$ cat config.mk
export PLATFORM = ihp-sg13g2
export DESIGN_NAME = mul8_seq_ctrl_flat
export DESIGN_NICKNAME = d
export VERILOG_FILES = /design/src/rtl/mul8_seq_ctrl_if.sv /design/src/rtl/mul8_seq_ctrl.sv /design/src/flat_wrapper.sv
export SDC_FILE = /design/constraint.sdc
export NUM_CORES = 1
export LEC_CHECK = 0
export BUFFER_PORTS_ARGS = -buffer_cell sg13g2_buf_2
export CORE_MARGIN = 24
export CORE_UTILIZATION = 45
export CTS_CLUSTER_SIZE = 5
export DETAILED_ROUTE_END_ITERATION = 7
export PLACE_DENSITY = 0.7
export SYNTH_ARGS = -nofsm -noshare
export SYNTH_HDL_FRONTEND = slang
export SYNTH_SLANG_ARGS = --single-unit
$ cat constraint.sdc
create_clock -name clk -period 3.6 [get_ports clk]
set_clock_uncertainty 0.1 [all_clocks]
set_input_delay 0.18 -clock clk [delete_from_list [all_inputs] [get_ports clk]]
set_output_delay 0.18 -clock clk [all_outputs]
set_load 0.01 [all_outputs]
$ cat src/rtl/mul8_seq_ctrl_if.sv
`default_nettype none
// ============================================================================
//  Module      : mul8_seq_ctrl_if
//  Description : Operand, result and shared-multiplier signals of the 8x8
//                sequential multiply controller.
//  Revision    : 1.0  initial release
// ============================================================================
interface mul8_seq_ctrl_if;
    logic        in_valid;
    logic        in_ready;
    logic [7:0]  a;
    logic [7:0]  b;
    logic        out_valid;
    logic        out_ready;
    logic [15:0] p;
    logic [3:0]  mul_a;
    logic [3:0]  mul_b;
    logic [7:0]  mul_p;
    logic        busy;

    // Requester side together with the shared 4x4 multiplier.
    modport master (
        output in_valid, a, b, out_ready, mul_p,
        input  in_ready, out_valid, p, mul_a, mul_b, busy
    );

    // Controller side.
    modport slave (
        input  in_valid, a, b, out_ready, mul_p,
        output in_ready, out_valid, p, mul_a, mul_b, busy
    );
endinterface
`default_nettype wire

$ cat src/rtl/mul8_seq_ctrl.sv
`default_nettype none
// ============================================================================
//  Module      : mul8_seq_ctrl
//  Description : Unsigned 8x8 -> 16 multiply built from four passes through a
//                shared 4x4 multiplier, accumulating shifted partial products.
//  Revision    : 1.0  initial release
// ============================================================================
module mul8_seq_ctrl #(
    parameter int MUL_LAT = 0
) (
    input  wire logic       clk,
    input  wire logic       rst_n,
    mul8_seq_ctrl_if.slave  bus
);

    typedef enum logic [1:0] {
        S_IDLE = 2'd0,
        S_STEP = 2'd1,
        S_DONE = 2'd2
    } state_t;

    // Last value of the step counter before DONE; a registered multiplier
    // needs one extra cycle to drain the final partial product.
    localparam logic [2:0] c_LAST = 3'(3 + MUL_LAT);
    localparam logic [2:0] c_LAT  = 3'(MUL_LAT);

    state_t      r_state;
    logic [2:0]  r_k;
    logic [7:0]  r_a;
    logic [7:0]  r_b;
    logic [15:0] r_acc;
    logic [15:0] r_p;
    logic [3:0]  r_mul_a;
    logic [3:0]  r_mul_b;
    logic        r_in_ready;
    logic        r_out_valid;
    logic        r_busy;

    logic        w_acc_en;
    logic [2:0]  w_j;
    logic [15:0] w_sum;
    logic [7:0]  w_next_pair;

    // Nibble pair for step j as {mul_a, mul_b}; steps past 3 issue zeros.
    function automatic logic [7:0] pair_sel(input logic [2:0] j,
                                            input logic [7:0] x,
                                            input logic [7:0] y);
        logic [7:0] v;
        case (j)
            3'd0:    v = {x[3:0], y[3:0]};
            3'd1:    v = {x[7:4], y[3:0]};
            3'd2:    v = {x[3:0], y[7:4]};
            3'd3:    v = {x[7:4], y[7:4]};
            default: v = 8'd0;
        endcase
        return v;
    endfunction

    // Zero-extended partial product placed at the weight of step j.
    function automatic logic [15:0] weighted(input logic [2:0] j,
                                             input logic [7:0] pp);
        logic [15:0] v;
        case (j)
            3'd0:       v = {8'd0, pp};
            3'd1, 3'd2: v = {4'd0, pp, 4'd0};
            3'd3:       v = {pp, 8'd0};
            default:    v = 16'd0;
        endcase
        return v;
    endfunction

    // Accumulator update: the product arriving now belongs to the pair issued
    // MUL_LAT cycles earlier, so nothing is added until that pair returns.
    always_comb begin
        w_acc_en    = (MUL_LAT == 0) || (r_k != 3'd0);
        w_j         = r_k - c_LAT;
        w_sum       = r_acc + (w_acc_en ? weighted(w_j, bus.mul_p) : 16'd0);
        w_next_pair = pair_sel(r_k + 3'd1, r_a, r_b);
    end

    // Controller FSM with all outputs registered.
    always_ff @(posedge clk) begin
        if (!rst_n) begin
            r_state     <= S_IDLE;
            r_k         <= 3'd0;
            r_a         <= 8'd0;
            r_b         <= 8'd0;
            r_acc       <= 16'd0;
            r_p         <= 16'd0;
            r_mul_a     <= 4'd0;
            r_mul_b     <= 4'd0;
            r_in_ready  <= 1'b1;
            r_out_valid <= 1'b0;
            r_busy      <= 1'b0;
        end else begin
            case (r_state)
                S_IDLE: begin
                    if (bus.in_valid && r_in_ready) begin
                        r_a        <= bus.a;
                        r_b        <= bus.b;
                        r_acc      <= 16'd0;
                        r_k        <= 3'd0;
                        r_mul_a    <= bus.a[3:0];
                        r_mul_b    <= bus.b[3:0];
                        r_in_ready <= 1'b0;
                        r_busy     <= 1'b1;
                        r_state    <= S_STEP;
                    end
                end
                S_STEP: begin
                    r_acc              <= w_sum;
                    r_k                <= r_k + 3'd1;
                    {r_mul_a, r_mul_b} <= w_next_pair;
                    if (r_k == c_LAST) begin
                        r_p         <= w_sum;
                        r_out_valid <= 1'b1;
                        r_state     <= S_DONE;
                    end
                end
                S_DONE: begin
                    if (bus.out_ready) begin
                        r_out_valid <= 1'b0;
                        r_in_ready  <= 1'b1;
                        r_busy      <= 1'b0;
                        r_state     <= S_IDLE;
                    end
                end
                default: begin
                    r_state <= S_IDLE;
                end
            endcase
        end
    end

    assign bus.in_ready  = r_in_ready;
    assign bus.out_valid = r_out_valid;
    assign bus.p         = r_p;
    assign bus.mul_a     = r_mul_a;
    assign bus.mul_b     = r_mul_b;
    assign bus.busy      = r_busy;

endmodule
`default_nettype wire

$ cat src/flat_wrapper.sv
// flat-port wrapper written by rule: the top's interface ports become plain ports
module mul8_seq_ctrl_flat 
#(
    parameter int MUL_LAT = 0
)
  (clk, rst_n, bus_in_valid, bus_a, bus_b, bus_out_ready, bus_mul_p, bus_in_ready, bus_out_valid, bus_p, bus_mul_a, bus_mul_b, bus_busy);
  mul8_seq_ctrl_if bus_i ();
  input  wire logic clk;
  input  wire logic rst_n;
  input wire logic [$bits(bus_i.in_valid)-1:0] bus_in_valid;
  input wire logic [$bits(bus_i.a)-1:0] bus_a;
  input wire logic [$bits(bus_i.b)-1:0] bus_b;
  input wire logic [$bits(bus_i.out_ready)-1:0] bus_out_ready;
  input wire logic [$bits(bus_i.mul_p)-1:0] bus_mul_p;
  output wire logic [$bits(bus_i.in_ready)-1:0] bus_in_ready;
  output wire logic [$bits(bus_i.out_valid)-1:0] bus_out_valid;
  output wire logic [$bits(bus_i.p)-1:0] bus_p;
  output wire logic [$bits(bus_i.mul_a)-1:0] bus_mul_a;
  output wire logic [$bits(bus_i.mul_b)-1:0] bus_mul_b;
  output wire logic [$bits(bus_i.busy)-1:0] bus_busy;
  assign bus_i.in_valid = bus_in_valid;
  assign bus_i.a = bus_a;
  assign bus_i.b = bus_b;
  assign bus_i.out_ready = bus_out_ready;
  assign bus_i.mul_p = bus_mul_p;
  assign bus_in_ready = bus_i.in_ready;
  assign bus_out_valid = bus_i.out_valid;
  assign bus_p = bus_i.p;
  assign bus_mul_a = bus_i.mul_a;
  assign bus_mul_b = bus_i.mul_b;
  assign bus_busy = bus_i.busy;
  mul8_seq_ctrl #(.MUL_LAT(MUL_LAT)) u_core (.clk(clk), .rst_n(rst_n), .bus(bus_i));
endmodule
$ cat ihp-sg13g2_excerpts/config.mk
# Some lines of ihp-sg13g2/config.mk
# The design's config.mk overrides what is set with ?=.
export DONT_USE_CELLS += \
sg13g2_lgcp_1 \
sg13g2_sighold \
sg13g2_slgcp_1 \
sg13g2_dfrbp_2
export MIN_ROUTING_LAYER    ?= Metal2
export MAX_ROUTING_LAYER    ?= Metal5
$ cat ihp-sg13g2_excerpts/tech.lef
# Some lines of ihp-sg13g2/lef/sg13g2_tech.lef
LAYER Metal2
  TYPE ROUTING ;
  DIRECTION VERTICAL ;
  PITCH 0.48 ;
  WIDTH 0.20 ;
END Metal2
LAYER Metal3
  TYPE ROUTING ;
  DIRECTION HORIZONTAL ;
  PITCH 0.42 ;
  WIDTH 0.20 ;
END Metal3
LAYER Metal4
  TYPE ROUTING ;
  DIRECTION VERTICAL ;
  PITCH 0.48 ;
  WIDTH 0.20 ;
END Metal4
LAYER Metal5
  TYPE ROUTING ;
  DIRECTION HORIZONTAL ;
  PITCH 0.42 ;
  WIDTH 0.20 ;
END Metal5
# Some lines of ihp-sg13g2/lef/sg13g2_stdcell.lef
SITE CoreSite
  CLASS CORE ;
  SIZE 0.48 BY 3.78 ;
END CoreSite
$ cat ihp-sg13g2_excerpts/setRC.tcl
# Some lines of ihp-sg13g2/setRC.tcl
# Resistance in kohm and capacitance in pF, per um of wire. Final timing uses extracted values instead.
set_layer_rc -layer Metal2 -resistance 2.53519E-03 -capacitance 1.69121E-04
set_layer_rc -layer Metal3 -resistance 1.54329E-03 -capacitance 1.82832E-04
set_layer_rc -layer Metal4 -resistance 6.31424E-04 -capacitance 1.66454E-04
set_layer_rc -layer Metal5 -resistance 6.84051E-04 -capacitance 8.57431E-05
set_wire_rc -signal -resistance 2.07259E-03 -capacitance 1.73072E-04
set_wire_rc -clock -resistance 2.48603E-03 -capacitance 1.44812E-04
$ cat ihp-sg13g2_excerpts/cells.lib
/* An excerpt, not the whole library; the values are those that the flow read. It holds, for a
   selection of cell families, the type with the most total area after synthesis of run 1. It also
   covers part of the worst setup path after synthesis of run 1. Delay tables are given for some
   arcs of that path, cut to the rows and columns near its slews and loads. Where several tables fit
   an arc's edges, the slowest sets its delay; tables that set no delay on this path are left out.
   The other tables are samples, cut to their first index points. Other cells, attributes and tables
   are omitted. */
/* ihp-sg13g2/lib/sg13g2_stdcell_typ_1p20V_25C.lib */
library (sg13g2_stdcell_typ_1p20V_25C) {
  delay_model : table_lookup;
  capacitive_load_unit (1,pf);
  leakage_power_unit : "1pW";
  time_unit : "1ns";
  voltage_unit : "1V";
  nom_temperature : 25;
  nom_voltage : 1.2;
  operating_conditions (sg13g2_stdcell_typ_1p20V_25C) {
    process : 1;
    temperature : 25;
    voltage : 1.2;
  }
  lu_table_template (TIMING_DELAY_7x7ds1) {
    variable_1 : input_net_transition;
    variable_2 : total_output_net_capacitance;
  }
  power_lut_template (passive_POWER_7x1ds1) {
    variable_1 : input_transition_time;
  }
  cell (sg13g2_a21o_2) {
    area : 14.5152;
    pin (X) {
      direction : "output";
      function : "((A1*A2)+B1)";
      timing () {
        related_pin : "B1";
        timing_sense : positive_unate;
        timing_type : combinational;
        when : "(A1 * !A2)";
        cell_fall (TIMING_DELAY_7x7ds1) {
          index_1 ("0.0186, 0.0966");
          index_2 ("0.001, 0.0468");
          values ( \
            "0.115742, 0.192986", \
            "0.149941, 0.227516" \
          );
        }
      }
    }
    pin (A1) {
      direction : "input";
      capacitance : 0.00289873;
    }
    pin (A2) {
      direction : "input";
      capacitance : 0.00289238;
    }
    pin (B1) {
      direction : "input";
      capacitance : 0.00274853;
    }
  }
  cell (sg13g2_a21oi_1) {
    area : 9.072;
    cell_leakage_power : 114.477;
    pin (Y) {
      direction : "output";
      function : "!((A1*A2)+B1)";
    }
    pin (A1) {
      direction : "input";
      capacitance : 0.00301392;
    }
    pin (A2) {
      direction : "input";
      capacitance : 0.00304949;
    }
    pin (B1) {
      direction : "input";
      capacitance : 0.00287829;
    }
  }
  cell (sg13g2_and2_2) {
    area : 10.8864;
    pin (X) {
      direction : "output";
      function : "(A*B)";
      timing () {
        related_pin : "A";
        timing_sense : positive_unate;
        timing_type : combinational;
        cell_fall (TIMING_DELAY_7x7ds1) {
          index_1 ("0.0186, 0.0966, 0.174");
          index_2 ("0.001, 0.0468, 0.078");
          values ( \
            "0.0697202, 0.133796, 0.169138", \
            "0.107872, 0.173003, 0.208541", \
            "0.134047, 0.201221, 0.236696" \
          );
        }
      }
    }
    pin (A) {
      direction : "input";
      capacitance : 0.00253864;
    }
    pin (B) {
      direction : "input";
      capacitance : 0.00255322;
    }
  }
  cell (sg13g2_buf_8) {
    area : 23.5872;
    pin (X) {
      direction : "output";
      function : "A";
      timing () {
        related_pin : "A";
        timing_sense : positive_unate;
        timing_type : combinational;
        cell_fall (TIMING_DELAY_7x7ds1) {
          index_1 ("0.0186, 0.0966");
          index_2 ("0.001, 0.1872, 0.312");
          values ( \
            "0.0630408, 0.128584, 0.164302", \
            "0.100198, 0.166951, 0.202729" \
          );
        }
      }
    }
    pin (A) {
      direction : "input";
      capacitance : 0.00856578;
    }
  }
  cell (sg13g2_dfrbpq_1) {
    area : 48.9888;
    cell_leakage_power : 510.516;
    pin (Q) {
      direction : "output";
      function : "IQ";
    }
    pin (CLK) {
      direction : "input";
      capacitance : 0.00276968;
      internal_power () {
        rise_power (passive_POWER_7x1ds1) {
          index_1 ("0.0186, 0.0966, 0.174");
          values ( \
            "0.0110468, 0.0106605, 0.0106869" \
          );
        }
      }
    }
    pin (D) {
      direction : "input";
      capacitance : 0.00141962;
    }
    pin (RESET_B) {
      direction : "input";
      capacitance : 0.00508666;
    }
    ff (IQ,IQN) {
      clear : "RESET_B'";
      clocked_on : "CLK";
      next_state : "D";
    }
  }
  cell (sg13g2_mux2_1) {
    area : 18.144;
    pin (X) {
      direction : "output";
      function : "(!S*A0)+(S*A1)";
      timing () {
        related_pin : "S";
        timing_sense : negative_unate;
        timing_type : combinational;
        when : "(A0 * !A1)";
        cell_rise (TIMING_DELAY_7x7ds1) {
          index_1 ("0.0186, 0.0966, 0.174");
          index_2 ("0.001, 0.0234");
          values ( \
            "0.115562, 0.184804", \
            "0.148863, 0.218209", \
            "0.169573, 0.238893" \
          );
        }
      }
    }
    pin (A0) {
      direction : "input";
      capacitance : 0.00278055;
    }
    pin (A1) {
      direction : "input";
      capacitance : 0.00288461;
    }
    pin (S) {
      direction : "input";
      capacitance : 0.00505031;
    }
  }
  cell (sg13g2_nand2_1) {
    area : 7.2576;
    cell_leakage_power : 81.2456;
    pin (Y) {
      direction : "output";
      function : "!(A*B)";
    }
    pin (A) {
      direction : "input";
      capacitance : 0.00288593;
    }
    pin (B) {
      direction : "input";
      capacitance : 0.00297812;
    }
  }
  cell (sg13g2_or4_1) {
    area : 14.5152;
    pin (X) {
      direction : "output";
      function : "(A+B+C+D)";
      timing () {
        related_pin : "C";
        timing_sense : positive_unate;
        timing_type : combinational;
        cell_rise (TIMING_DELAY_7x7ds1) {
          index_1 ("0.174, 0.3294");
          index_2 ("0.001, 0.0234");
          values ( \
            "0.128953, 0.197958", \
            "0.166645, 0.238558" \
          );
        }
      }
    }
    pin (A) {
      direction : "input";
      capacitance : 0.00258785;
    }
    pin (B) {
      direction : "input";
      capacitance : 0.00249715;
    }
    pin (C) {
      direction : "input";
      capacitance : 0.00246439;
    }
    pin (D) {
      direction : "input";
      capacitance : 0.00238229;
    }
  }
}
# Cells and area after synthesis of run 1, for the excerpt's cell types
# synth_cells_by_type
lib_cell	count	total_area_um2
dfrbpq_1	64	3135.3
a21oi_1	61	553.4
nand2_1	62	450.0
mux2_1	12	217.7
or4_1	4	58.1
a21o_2	2	29.0
buf_8	1	23.6
and2_2	1	10.9
other types (33)	350	3355.8
total	557	7833.8

# Slew, load and delay along the worst setup path after synthesis of run 1
# No wires, ideal clock.
# synth_launch
kind	register to register
launch_clk_at_ns	0.0000
# synth_arcs
lib_cell	arc	edge_in_out	in_slew_ns	load_pF	arc_delay_ns
dfrbpq_1	CLK->Q	rise->rise	0.0000	0.0173	0.1948
buf_16	A->X	rise->rise	0.0798	0.0414	0.0936
mux2_2	S->X	rise->fall	0.0270	0.0118	0.1820
a221oi_1	A2->Y	fall->rise	0.0498	0.0112	0.2214
or4_1	C->X	rise->rise	0.2074	0.0059	0.1524
a21o_2	A1->X	rise->rise	0.0413	0.0062	0.1062
nand3b_1	C->Y	rise->fall	0.0320	0.0027	0.0749
a21o_2	B1->X	fall->fall	0.0565	0.0129	0.1525
and2_2	A->X	fall->fall	0.0456	0.0084	0.0934
buf_8	A->X	fall->fall	0.0300	0.0268	0.0776
mux2_1	S->X	fall->rise	0.0260	0.0031	0.1253
nand4_1	C->Y	rise->fall	0.0334	0.0050	0.1160
mux2_1	S->X	fall->rise	0.0958	0.0057	0.1630
nand2_2	A->Y	rise->fall	0.0420	0.0014	0.0350
# synth_capture
t_arrival_ns	1.7883
required_time_ns	3.3815
slack_ns	1.5932

==> impl_results.md, run 1 <==
* Status: complete, but fails checks
* Worst r2r src: u_core.r_k[0]$_SDFFE_PN0P_
* Starting DRT DRC Count at 238
* CP peak stage delay at 0.34 ns
* Fillers at 997
* H-tree levels at 4
* Postcts setup bufs at 0
* Hold Crit Depth at 4
* Max Freq at 416.4 MHz
* Reg clk slew, reported paths at 0.03 ns
* Nets at 736
* Worst path slowest cell: nand4_1
* Reg-to-reg endpoint: u_core.r_acc[15]$_SDFFE_PN0P_
* Via density at 6.052
* Switching fraction of total power at 19.75%
* Die area at 32380 um2
* Routed wire length at 16.64 mm
* Initial DRT Pass Iterations at 4
* Fraction of layout instances using a drive strength above 1 at 11.61%
* Critical-path cell list: buf_1 > inv_1 > buf_1 > nand2_1 > nor3_1 > o21ai_1 > nand4_1 > a21o_2 > and3_1 > or2_1 > a22oi_1 > nand4_1 > nand3_1
* Final setup fails at 0
* Sum of negative setup slack at 0 ns
* RSZ-0062 raised after global routing: no
* Tap cells at 0
* Seq pwr share at 57.2%
* Rows at 34
* Ys Warns at 1
* Boundary pin count at 55
* Hold_ws at 0.08231 ns
* Initial antenna violation count at 0
* All-Layer GR Usage at 7.134%
* Clock buffer count from CTS at 17
* Synthesized area per cell at 14.07 um2
* Clock latency on the worst-skew pair at 0.33 ns
* Period utilization at 66.72%
* Gr ovfl total at 0
* Diodes inserted at 0
* Routed Metal4 length at 761 um
* GPL Wtd Cong at 0.4778
* Vias in the first global route at 4214
* First-pass GRT wire length at 26.35 mm
* Die W at 179.9 um
* Vias at 4273
* Synth cell types at 41
* CTS Sinks at 64
* Critical path arrival at 2.51 ns
* Routed WL per cell at 23.57 um
* DIE HEIGHT at 179.9 um
* Internal power at 1.427 mW
* Clock share of power at 30.3%
* Slew of the pin with the lowest slew margin at 0.4202 ns
* Hold Crit Class: in -> reg
* Net switching power at 0.3513 mW
* Comb pwr share at 12.5%
* Dpl hpwl at 12.94 mm
* Area growth, synth to finish at 19.71%
* Max Root-Sink Buffers at 2
* Post-synthesis register bit count at 64
* Cells after synthesis at 557
* Worst rel slew slack at 83.24%
* ANT nets after route at 0
* Maximum vdd ir drop at 0.003408 V
* I/O Buffers at 54
* Critical Setup Path Class: reg -> reg
* Core Util, Final at 55.49%
* Hold Path Sink: u_core.bus.in_ready$_SDFFE_PN1P_
* Hold Crit Start: bus_in_valid
* Metal3 routed WL at 7.258 mm
* Worst-path fanout max at 8
* Most frequent cells in the layout: dfrbpq_1, tiehi, nand2_1, a21oi_1, nor2_1
* Worst Setup End Kind: register
* Main synth FF type: dfrbpq_1
* Largest net degree at the start of global routing at 17
* CP required at 3.71 ns
* Initial cell density of the core at 46.35%
* Cell Area, Synth at 7835 um2
* Pwr dens at 189.6 nW/um2
* R2R setup slack at 1.20 ns
* Metal2 WL at 8.620 mm
* CTS tree: built
* Placeable Area at 16900 um2
* Max-fanout violation count at 1
* R2r worst-path depth at 13
* Crit path launch type: register
* Final slew viol count at 0
* Tmin final at 2.402 ns
* Leak Pwr at 506.8 nW
* Root cell of the clock tree: buf_4
* Sequential area share after synthesis at 40.02%
* Final hold vios at 0
* Drt drc at 0
* Failing checks: fanout limit
* Max cap viols at 0
==> through the flow <==
step	cell area [um2]	worst slack [ns]	total power, mW	cells
global placement	8676	1.285	1.228	670
finish	9379	1.198	1.779	706
global route	9379	0.9634	1.849	706
floorplan	8292	1.593	1.171	620
detailed placement	8676	1.245	1.234	670
CTS	9379	1.232	1.793	706
==> Yosys cell counts (2+ instances only) <==
cell type | count | share of area (%)
a21oi_1 | 61 | 7.1
nor2_1 | 56 | 5.2
xor2_1 | 6 | 1.1
inv_1 | 18 | 1.3
a22oi_1 | 21 | 2.9
buf_1 | 38 | 3.5
dfrbpq_1 | 64 | 40
nand3b_1 | 4 | 0.65
a221oi_1 | 12 | 2.2
and3_1 | 4 | 0.65
or4_1 | 4 | 0.74
a21o_1 | 6 | 0.97
o21ai_1 | 39 | 4.5
nand2b_1 | 21 | 2.4
and4_1 | 4 | 0.74
nor3_1 | 21 | 2.4
nand2_1 | 62 | 5.7
xnor2_1 | 19 | 3.5
or2_1 | 8 | 0.93
a21o_2 | 2 | 0.37
nand4_1 | 9 | 1.3
or3_1 | 2 | 0.32
nor2b_1 | 9 | 1.0
nand3_1 | 22 | 2.5
and2_1 | 11 | 1.3
buf_2 | 8 | 0.93
mux2_1 | 12 | 2.8
==> power by group through the flow <==
stage,logic (mW),registers [mW],clock network (mW)
after floorplan,0.149,1.02,0
final,0.222,1.02,0.539
after global placement,0.202,1.03,0
after detailed placement,0.206,1.03,0
after CTS,0.220,1.02,0.555
after global routing,0.248,1.02,0.581
==> layer usage <==
layer | track usage (%) | vias to the layer above | share of wire (%)
Metal1 | - | 2208 | -
Metal2 | 17.79 | 1921 | 52
Metal3 | 11.28 | 144 | 44
Metal4 | 0.2270 | 0 | 4.6
Metal5 | 0 | - | 0
==> kinds of logic (layout without fill, tap and decap cells) <==
group / count (synthesis) / after routing / synth area share (%)
AOI/OAI and AO/OA: 142 / 142 / 18.24
xor gates and xnor gates: 25 / 25 / 4.632
buffers and inverters: 68 / 154 / 6.856
DFF: 64 / 64 / 40.02
muxes: 13 / 13 / 3.034
other: 1 / 64 / 0.09264
and+or+nand+nor: 244 / 244 / 27.12
==> cell type report <==
class / count / area [um2] / share of cell area [%]
repair buffers: 118 / 1127 / 12.01
clock buffers: 17 / 391.9 / 4.179
flip-flops and latches: 64 / 3135 / 33.43
tie cells: 64 / 464.5 / 4.953
multi-input cells: 424 / 4155 / 44.30
inverters: 19 / 105.2 / 1.122
==> registers in the layout, indices dropped and copies added (netlist names) <==
name	count
u_core.bus.p	16
u_core.r_acc	16
u_core.r_a	8
u_core.r_b	8
u_core.bus.mul_a	4
u_core.bus.mul_b	4
u_core.r_k	3
u_core.r_state	2
u_core.bus.busy	1
u_core.bus.in_ready	1
u_core.bus.out_valid	1
==> repair_timing <==
item,CTS,global route
resized for setup,0,0
hold endpoints to repair,22,0
hold buffers,19,0
==> critical path, delay by kind of cell, from the launching register on <==
| kind | cells | cell delay [ns] |
|---|---|---|
| AO/OA/AOI/OAI | 3 | 0.49 |
| buffers and inverters | 3 | 0.46 |
| flip-flops | 1 | 0.23 |
| AND/OR/NAND/NOR | 7 | 0.99 |
==> worst max-delay path by stage <==
stage | startpoint | endpoint | slack, ns | cells after the start
final | u_core.r_k[0]$_SDFFE_PN0P_ | u_core.r_acc[15]$_SDFFE_PN0P_ | 1.20 | 13
after global placement | u_core.r_k[0]$_SDFFE_PN0P_ | u_core.r_acc[13]$_SDFFE_PN0P_ | 1.28 | 13
after detailed placement | u_core.r_k[0]$_SDFFE_PN0P_ | u_core.r_acc[13]$_SDFFE_PN0P_ | 1.24 | 13
after floorplan | u_core.r_k[1]$_SDFFE_PN0P_ | u_core.r_acc[13]$_SDFFE_PN0P_ | 1.59 | 13
after global routing | u_core.r_k[0]$_SDFFE_PN0P_ | u_core.r_acc[15]$_SDFFE_PN0P_ | 0.96 | 13
after CTS | u_core.r_k[0]$_SDFFE_PN0P_ | u_core.r_acc[13]$_SDFFE_PN0P_ | 1.23 | 13
No activity file was read; power rests on OpenSTA's default activity.
==> run 2, diff against run 1 <==
--- a/config.mk
+++ b/config.mk
@@ -10,7 +10,7 @@
 export CORE_UTILIZATION = 45
 export CTS_CLUSTER_SIZE = 5
 export DETAILED_ROUTE_END_ITERATION = 7
-export PLACE_DENSITY = 0.7
+export PLACE_DENSITY = 0.72
 export SYNTH_ARGS = -nofsm -noshare
 export SYNTH_HDL_FRONTEND = slang
 export SYNTH_SLANG_ARGS = --single-unit
==> constraint.sdc (replaced) <==
create_clock -name clk -period 2.01 [get_ports clk]
set_clock_uncertainty 0.1 [all_clocks]
set_input_delay 0.1005 -clock clk [delete_from_list [all_inputs] [get_ports clk]]
set_output_delay 0.1005 -clock clk [all_outputs]
set_load 0.01 [all_outputs]
==> run 2 against run 1 <==
The run ends with fanout limit, setup timing unresolved; total power is 81% higher; first-iteration DRC count down 24%; die area unchanged; final area up 5.6%; register-to-register slack got worse by 1.2 ns; sequential power grew 78%; setup slack got worse by 1.2 ns; via count increased by 4.5%; count of clock-buffer cells in the layout is the same; sequential share of layout area shrank 1.7 points; non-clock buffer count is 57 higher; critical path depth stayed put; largest power group unchanged; highest routed layer unchanged.
==> impl_results.md, run 2 (synthesis results as in run 1) <==
* Status: complete, but fails checks
* Failing checks: fanout limit, setup timing
* Final setup fails at 7
* CTS tree: built
* Hold_ws at 0.02540 ns
* Nets at 793
* Vias at 4465
* Metal3 routed WL at 7.295 mm
* Worst setup margin at -0.04905 ns
* Max Freq at 485.7 MHz
* RSZ-0062 raised after global routing: yes
* Dpl hpwl at 13.54 mm
* Critical path arrival at 2.16 ns
* First-pass GRT wire length at 27.37 mm
* Boundary pin count at 55
* H-tree levels at 4
* Clock latency on the worst-skew pair at 0.33 ns
* CTS Sinks at 64
* Max cap viols at 0
* Reg clk slew, reported paths at 0.03 ns
* Commonest non-fill, non-tap cell in the layout: buf_1
* Worst Setup End Kind: register
* Die W at 179.9 um
* Max Root-Sink Buffers at 2
* Tap cells at 0
* Most frequent cells in the layout: buf_1, tiehi, dfrbpq_1, nand2_1, buf_2
* Slew of the pin with the lowest slew margin at 0.3860 ns
* Vias in the first global route at 4394
* Routed WL per cell at 22.91 um
* R2r worst-path depth at 13
* Gr ovfl total at 0
* Post-place setup slack at -0.06118 ns
* Initial cell density of the core at 46.35%
* Via density at 5.852
* Routed Metal4 length at 844 um
* Fraction of layout instances using a drive strength above 1 at 13.89%
* Die area at 32380 um2
* DIE HEIGHT at 179.9 um
* CP required at 2.11 ns
* Placed Cells at 714
* Worst rel slew slack at 84.60%
* Max-fanout violation count at 1
* Pwr dens at 325.2 nW/um2
* Diodes inserted at 0
* Initial antenna violation count at 0
* I/O Buffers at 54
* Power, Total at 3.220 mW
* Critical Setup Path Class: reg -> reg
* Leak Pwr at 484.1 nW
* Area growth, synth to finish at 26.38%
* Design area at 9901 um2
* Largest net degree at the start of global routing at 17
* Root cell of the clock tree: buf_4
* Placeable Area at 16900 um2
* All-Layer GR Usage at 7.360%
* Initial DRT Pass Iterations at 5
* GPL Wtd Cong at 0.4832
* Rows at 34
* Maximum vdd ir drop at 0.004668 V
* Starting DRT DRC Count at 181
* ANT nets after route at 0
* Final slew viol count at 0
* Tmin final at 2.059 ns
* Clock buffer count from CTS at 17
* Drt drc at 0
* Hold Crit Class: in -> reg
* Worst-path fanout max at 5
* Routed wire length at 17.48 mm
* Hold Crit Depth at 4
* Dpl cell area at 9009 um2
* Period utilization at 102.4%
* Final hold vios at 0
* Final Instance Count excl. Fillers at 763
* Metal2 WL at 9.339 mm
* Crit path launch type: register
-- run 2: worst paths after layout --
kind | slack, ns | start | end
max reg2reg | -0.05 | u_core.r_k[1]$_SDFFE_PN0P_ | u_core.r_acc[15]$_SDFFE_PN0P_
max | -0.05 | u_core.r_k[1]$_SDFFE_PN0P_ | u_core.r_acc[15]$_SDFFE_PN0P_
min | 0.03 | bus_mul_p[0] | u_core.r_acc[0]$_SDFFE_PN0P_
min reg2reg | 0.19 | u_core.bus.p[9]$_SDFFE_PN0P_ | u_core.bus.p[9]$_SDFFE_PN0P_
-- run 2: layer usage --
layer,GRT usage (%),share of wire (%)
Metal5,0,0
Metal4,0,4.8
Metal3,11.01,42
Metal2,19.40,53
-- run 2: cell type report --
class,instances,area [um2]
fill,954,7002
multi-input combinational,424,4215
sequential,64,3139
timing repair buffer,175,1584
tie,64,464.5
clock buffer,17,391.9
inverter,19,107.1
-- run 2: repair_timing --
item	4_1_cts	5_1_grt
setup buffers	5	7
hold buffers	20	0
resized for setup	8	13
endpoints found under the hold margin	30	0
endpoints found under the setup margin	14	18
pin swaps	30	17
-- run 2: worst max-delay path, stage by stage, from the launching register on --
cell and delay, ns:
dfrbpq_2 0.20, buf_2 0.08, mux2_1 0.17, buf_2 0.09
a221oi_1 0.21, or2_1 0.12, a22oi_1 0.07, nand3b_1 0.11
a21o_2 0.16, and3_1 0.10, or2_1 0.11, a22oi_1 0.18
nand4_1 0.15, nand3_1 0.07
-- run 2: power breakdown --
| group | switching, mW | internal (mW) |
|---|---|---|
| registers | 0.0293 | 1.79 |
| logic | 0.251 | 0.192 |
| clock network | 0.356 | 0.598 |
-- run 2: stage by stage --
| step | TNS [ns] | utilization [%] |
|---|---|---|
| 2_1_floorplan | 0 | - |
| 3_3_place_gp | -0.001746 | 53.30 |
| 3_5_place_dp | -0.3018 | 53.30 |
| 4_1_cts | -0.05380 | 57.96 |
| 5_1_grt | -1.483 | 58.58 |
| 6_report | -0.1698 | 58.58 |
==> run 3, diff against run 2 <==
--- a/config.mk
+++ b/config.mk
@@ -10,7 +10,8 @@
 export CORE_UTILIZATION = 45
 export CTS_CLUSTER_SIZE = 5
 export DETAILED_ROUTE_END_ITERATION = 7
-export PLACE_DENSITY = 0.72
+export PLACE_DENSITY = 0.65
 export SYNTH_ARGS = -nofsm -noshare
 export SYNTH_HDL_FRONTEND = slang
 export SYNTH_SLANG_ARGS = --single-unit
+export TNS_END_PERCENT = 50
==> run 3 against run 2 <==
The flow still finishes with violations (fanout limit, setup timing); maximum frequency decreased by 0.88%; count of clock-buffer cells in the layout unchanged; clock power increased by 2.4%; total power increased by 0.52%; via count decreased by 1.3%; core utilization decreased by 0.32 points; first-iteration DRC count increased by 60%; final area decreased by 0.55%; largest cell class unchanged; highest routed layer unchanged.
==> impl_results.md, run 3 (synthesis results as in run 1) <==
* Max Root-Sink Buffers at 2
* Initial DRT Pass Iterations at 4
* Max cap viols at 0
* Reg-to-reg endpoint: u_core.r_acc[9]$_SDFFE_PN0P_
* Max Freq at 481.4 MHz
* Leak Pwr at 486.1 nW
* Crit path launch type: register
* Die W at 179.9 um
* Worst rel slew slack at 82.46%
* Root cell of the clock tree: buf_4
* Critical-path cell list: mux2_1 > a221oi_1 > nor3_1 > o21ai_1 > buf_1 > and4_1 > a21oi_2 > o21ai_1 > nor2_2 > xnor2_1 > a21o_1 > and3_1
* Design area at 9847 um2
* Hold Crit Start: bus_mul_p[3]
* Failing checks: fanout limit, setup timing
* CTS tree: built
* Diodes inserted at 0
* Final hold vios at 0
* Vias at 4406
* Final setup fails at 9
* Worst-path fanout max at 8
* Die area at 32380 um2
* Critical path arrival at 2.19 ns
* Metal3 routed WL at 7.680 mm
* Register Area at 3139 um2
* Commonest non-fill, non-tap cell in the layout: buf_1
* Most frequent cells in the layout: buf_1, tiehi, nand2_1, buf_2, dfrbpq_1
* Routed Metal4 length at 635 um
* Metal2 WL at 9.083 mm
* Clock latency on the worst-skew pair at 0.33 ns
* ANT nets after route at 0
* Boundary pin count at 55
* Reg clk slew, reported paths at 0.04 ns
* Power, Total at 3.237 mW
* H-tree levels at 4
* Gr ovfl total at 0
* RSZ-0062 raised after global routing: yes
* CTS Sinks at 64
* Worst setup margin at -0.06731 ns
* Vias in the first global route at 4415
* Drt drc at 0
* Status: complete, but fails checks
* Hold Path Sink: u_core.r_acc[3]$_SDFFE_PN0P_
* Largest net degree at the start of global routing at 17
* Routed wire length at 17.40 mm
* All-Layer GR Usage at 7.366%
* Tap cells at 0
* Placeable Area at 16900 um2
* Routed WL per cell at 22.92 um
* GPL Wtd Cong at 0.4853
* Critical Setup Path Class: reg -> reg
* First-pass GRT wire length at 27.44 mm
* CP peak stage delay at 0.23 ns
* Hold Crit Depth at 5
* Pwr dens at 328.7 nW/um2
* Max-fanout violation count at 1
* Fillers at 961
* Period utilization at 103.3%
* I/O Buffers at 54
* Final slew viol count at 0
* Starting DRT DRC Count at 290
* Dpl cell area at 9019 um2
* Initial antenna violation count at 0
* Nets at 789
* CP required at 2.12 ns
* Uppermost layer routed: Metal4
* Hold Crit Class: in -> reg
* Fraction of layout instances using a drive strength above 1 at 13.44%
* R2R setup slack at -0.07 ns
* Area occupied by multi-input gates at 4186 um2
* Area growth, synth to finish at 25.68%
* Rows at 34
* R2r worst-path depth at 12
* Maximum vdd ir drop at 0.003691 V
* Cell mode on critical path: o21ai_1
* Slew of the pin with the lowest slew margin at 0.4397 ns
* Worst r2r src: u_core.r_k[1]$_SDFFE_PN0P_
* Worst path slowest cell: dfrbpq_2
* Dpl hpwl at 13.51 mm
* Worst Setup End Kind: register
* Tmin final at 2.077 ns
* Core Util, Final at 58.25%
* DIE HEIGHT at 179.9 um
* Via density at 5.805
* Initial cell density of the core at 46.35%
* Clock buffer count from CTS at 17
[run 3: cell count changes in the layout (fill, tap and decap cells not counted), sizes merged]
cell	delta
buf	-4
[run 3: routing by layer]
metal | vias to the layer above | global-route usage, %
Metal1 | 2311 | -
Metal2 | 1968 | 18.42
Metal3 | 127 | 11.71
Metal4 | 0 | 0.09933
Metal5 | - | 0
[run 3: worst max path at each step]
stage / start / end / slack [ns] / cells after the start
floorplan: u_core.r_k[1]$_SDFFE_PN0P_ / u_core.r_acc[13]$_SDFFE_PN0P_ / 0.003 / 13
global placement: u_core.r_k[1]$_SDFFE_PN0P_ / u_core.r_acc[7]$_SDFFE_PN0P_ / 0.009 / 14
detailed placement: u_core.r_k[1]$_SDFFE_PN0P_ / u_core.r_acc[13]$_SDFFE_PN0P_ / -0.08 / 12
CTS: u_core.r_k[1]$_SDFFE_PN0P_ / u_core.r_acc[9]$_SDFFE_PN0P_ / 0.0002 / 12
global route: u_core.r_k[1]$_SDFFE_PN0P_ / u_core.bus.p[11]$_SDFFE_PN0P_ / -0.17 / 13
finish: u_core.r_k[1]$_SDFFE_PN0P_ / u_core.r_acc[9]$_SDFFE_PN0P_ / -0.07 / 12
[run 3: through the flow]
stage | setup TNS (ns) | std cells | hold WS, ns | setup WS, ns
after floorplan | 0 | 620 | 0.1063 | 0.003192
after global placement | 0 | 715 | 0.1739 | 0.009298
after detailed placement | -0.4601 | 715 | 0.1811 | -0.08233
after CTS | 0 | 755 | 0.03197 | 0.0002360
after global routing | -1.937 | 759 | 0.05884 | -0.1715
final | -0.2835 | 759 | 0.06111 | -0.06731
[run 3: power breakdown]
group | switching, mW | internal, mW | total, mW
combinational | 0.244 | 0.191 | 0.435
sequential | 0.0304 | 1.79 | 1.82
clock | 0.379 | 0.599 | 0.978
total | 0.653 | 2.58 | 3.24
[run 3: worst max-delay path, delay by kind of cell (launching register included)]
kind	cells	cell delay (ns)
buffers and inverters	1	0.10
multiplexers	1	0.19
AO/OA/AOI/OAI	5	0.70
XOR/XNOR	1	0.16
flip-flops	1	0.23
AND/OR/NAND/NOR	4	0.48
[run 3: timing repair]
item | CTS | global route
endpoints found under the setup margin | 14 | 18
hold endpoints to repair | 29 | 0
pin swaps | 9 | 19
resized for setup | 4 | 11
setup buffers | 3 | 4
hold buffers | 20 | 0
[run 3: final cells by class]
cell class                      instances  share of cell area (%)
Clock buffer                           17                   3.980
Timing Repair Buffer                  171                   15.83
Multi-Input combinational cell        424                   42.51
Inverter                               19                   1.087
Tie cell                               64                   4.717
Sequential cell                        64                   31.88
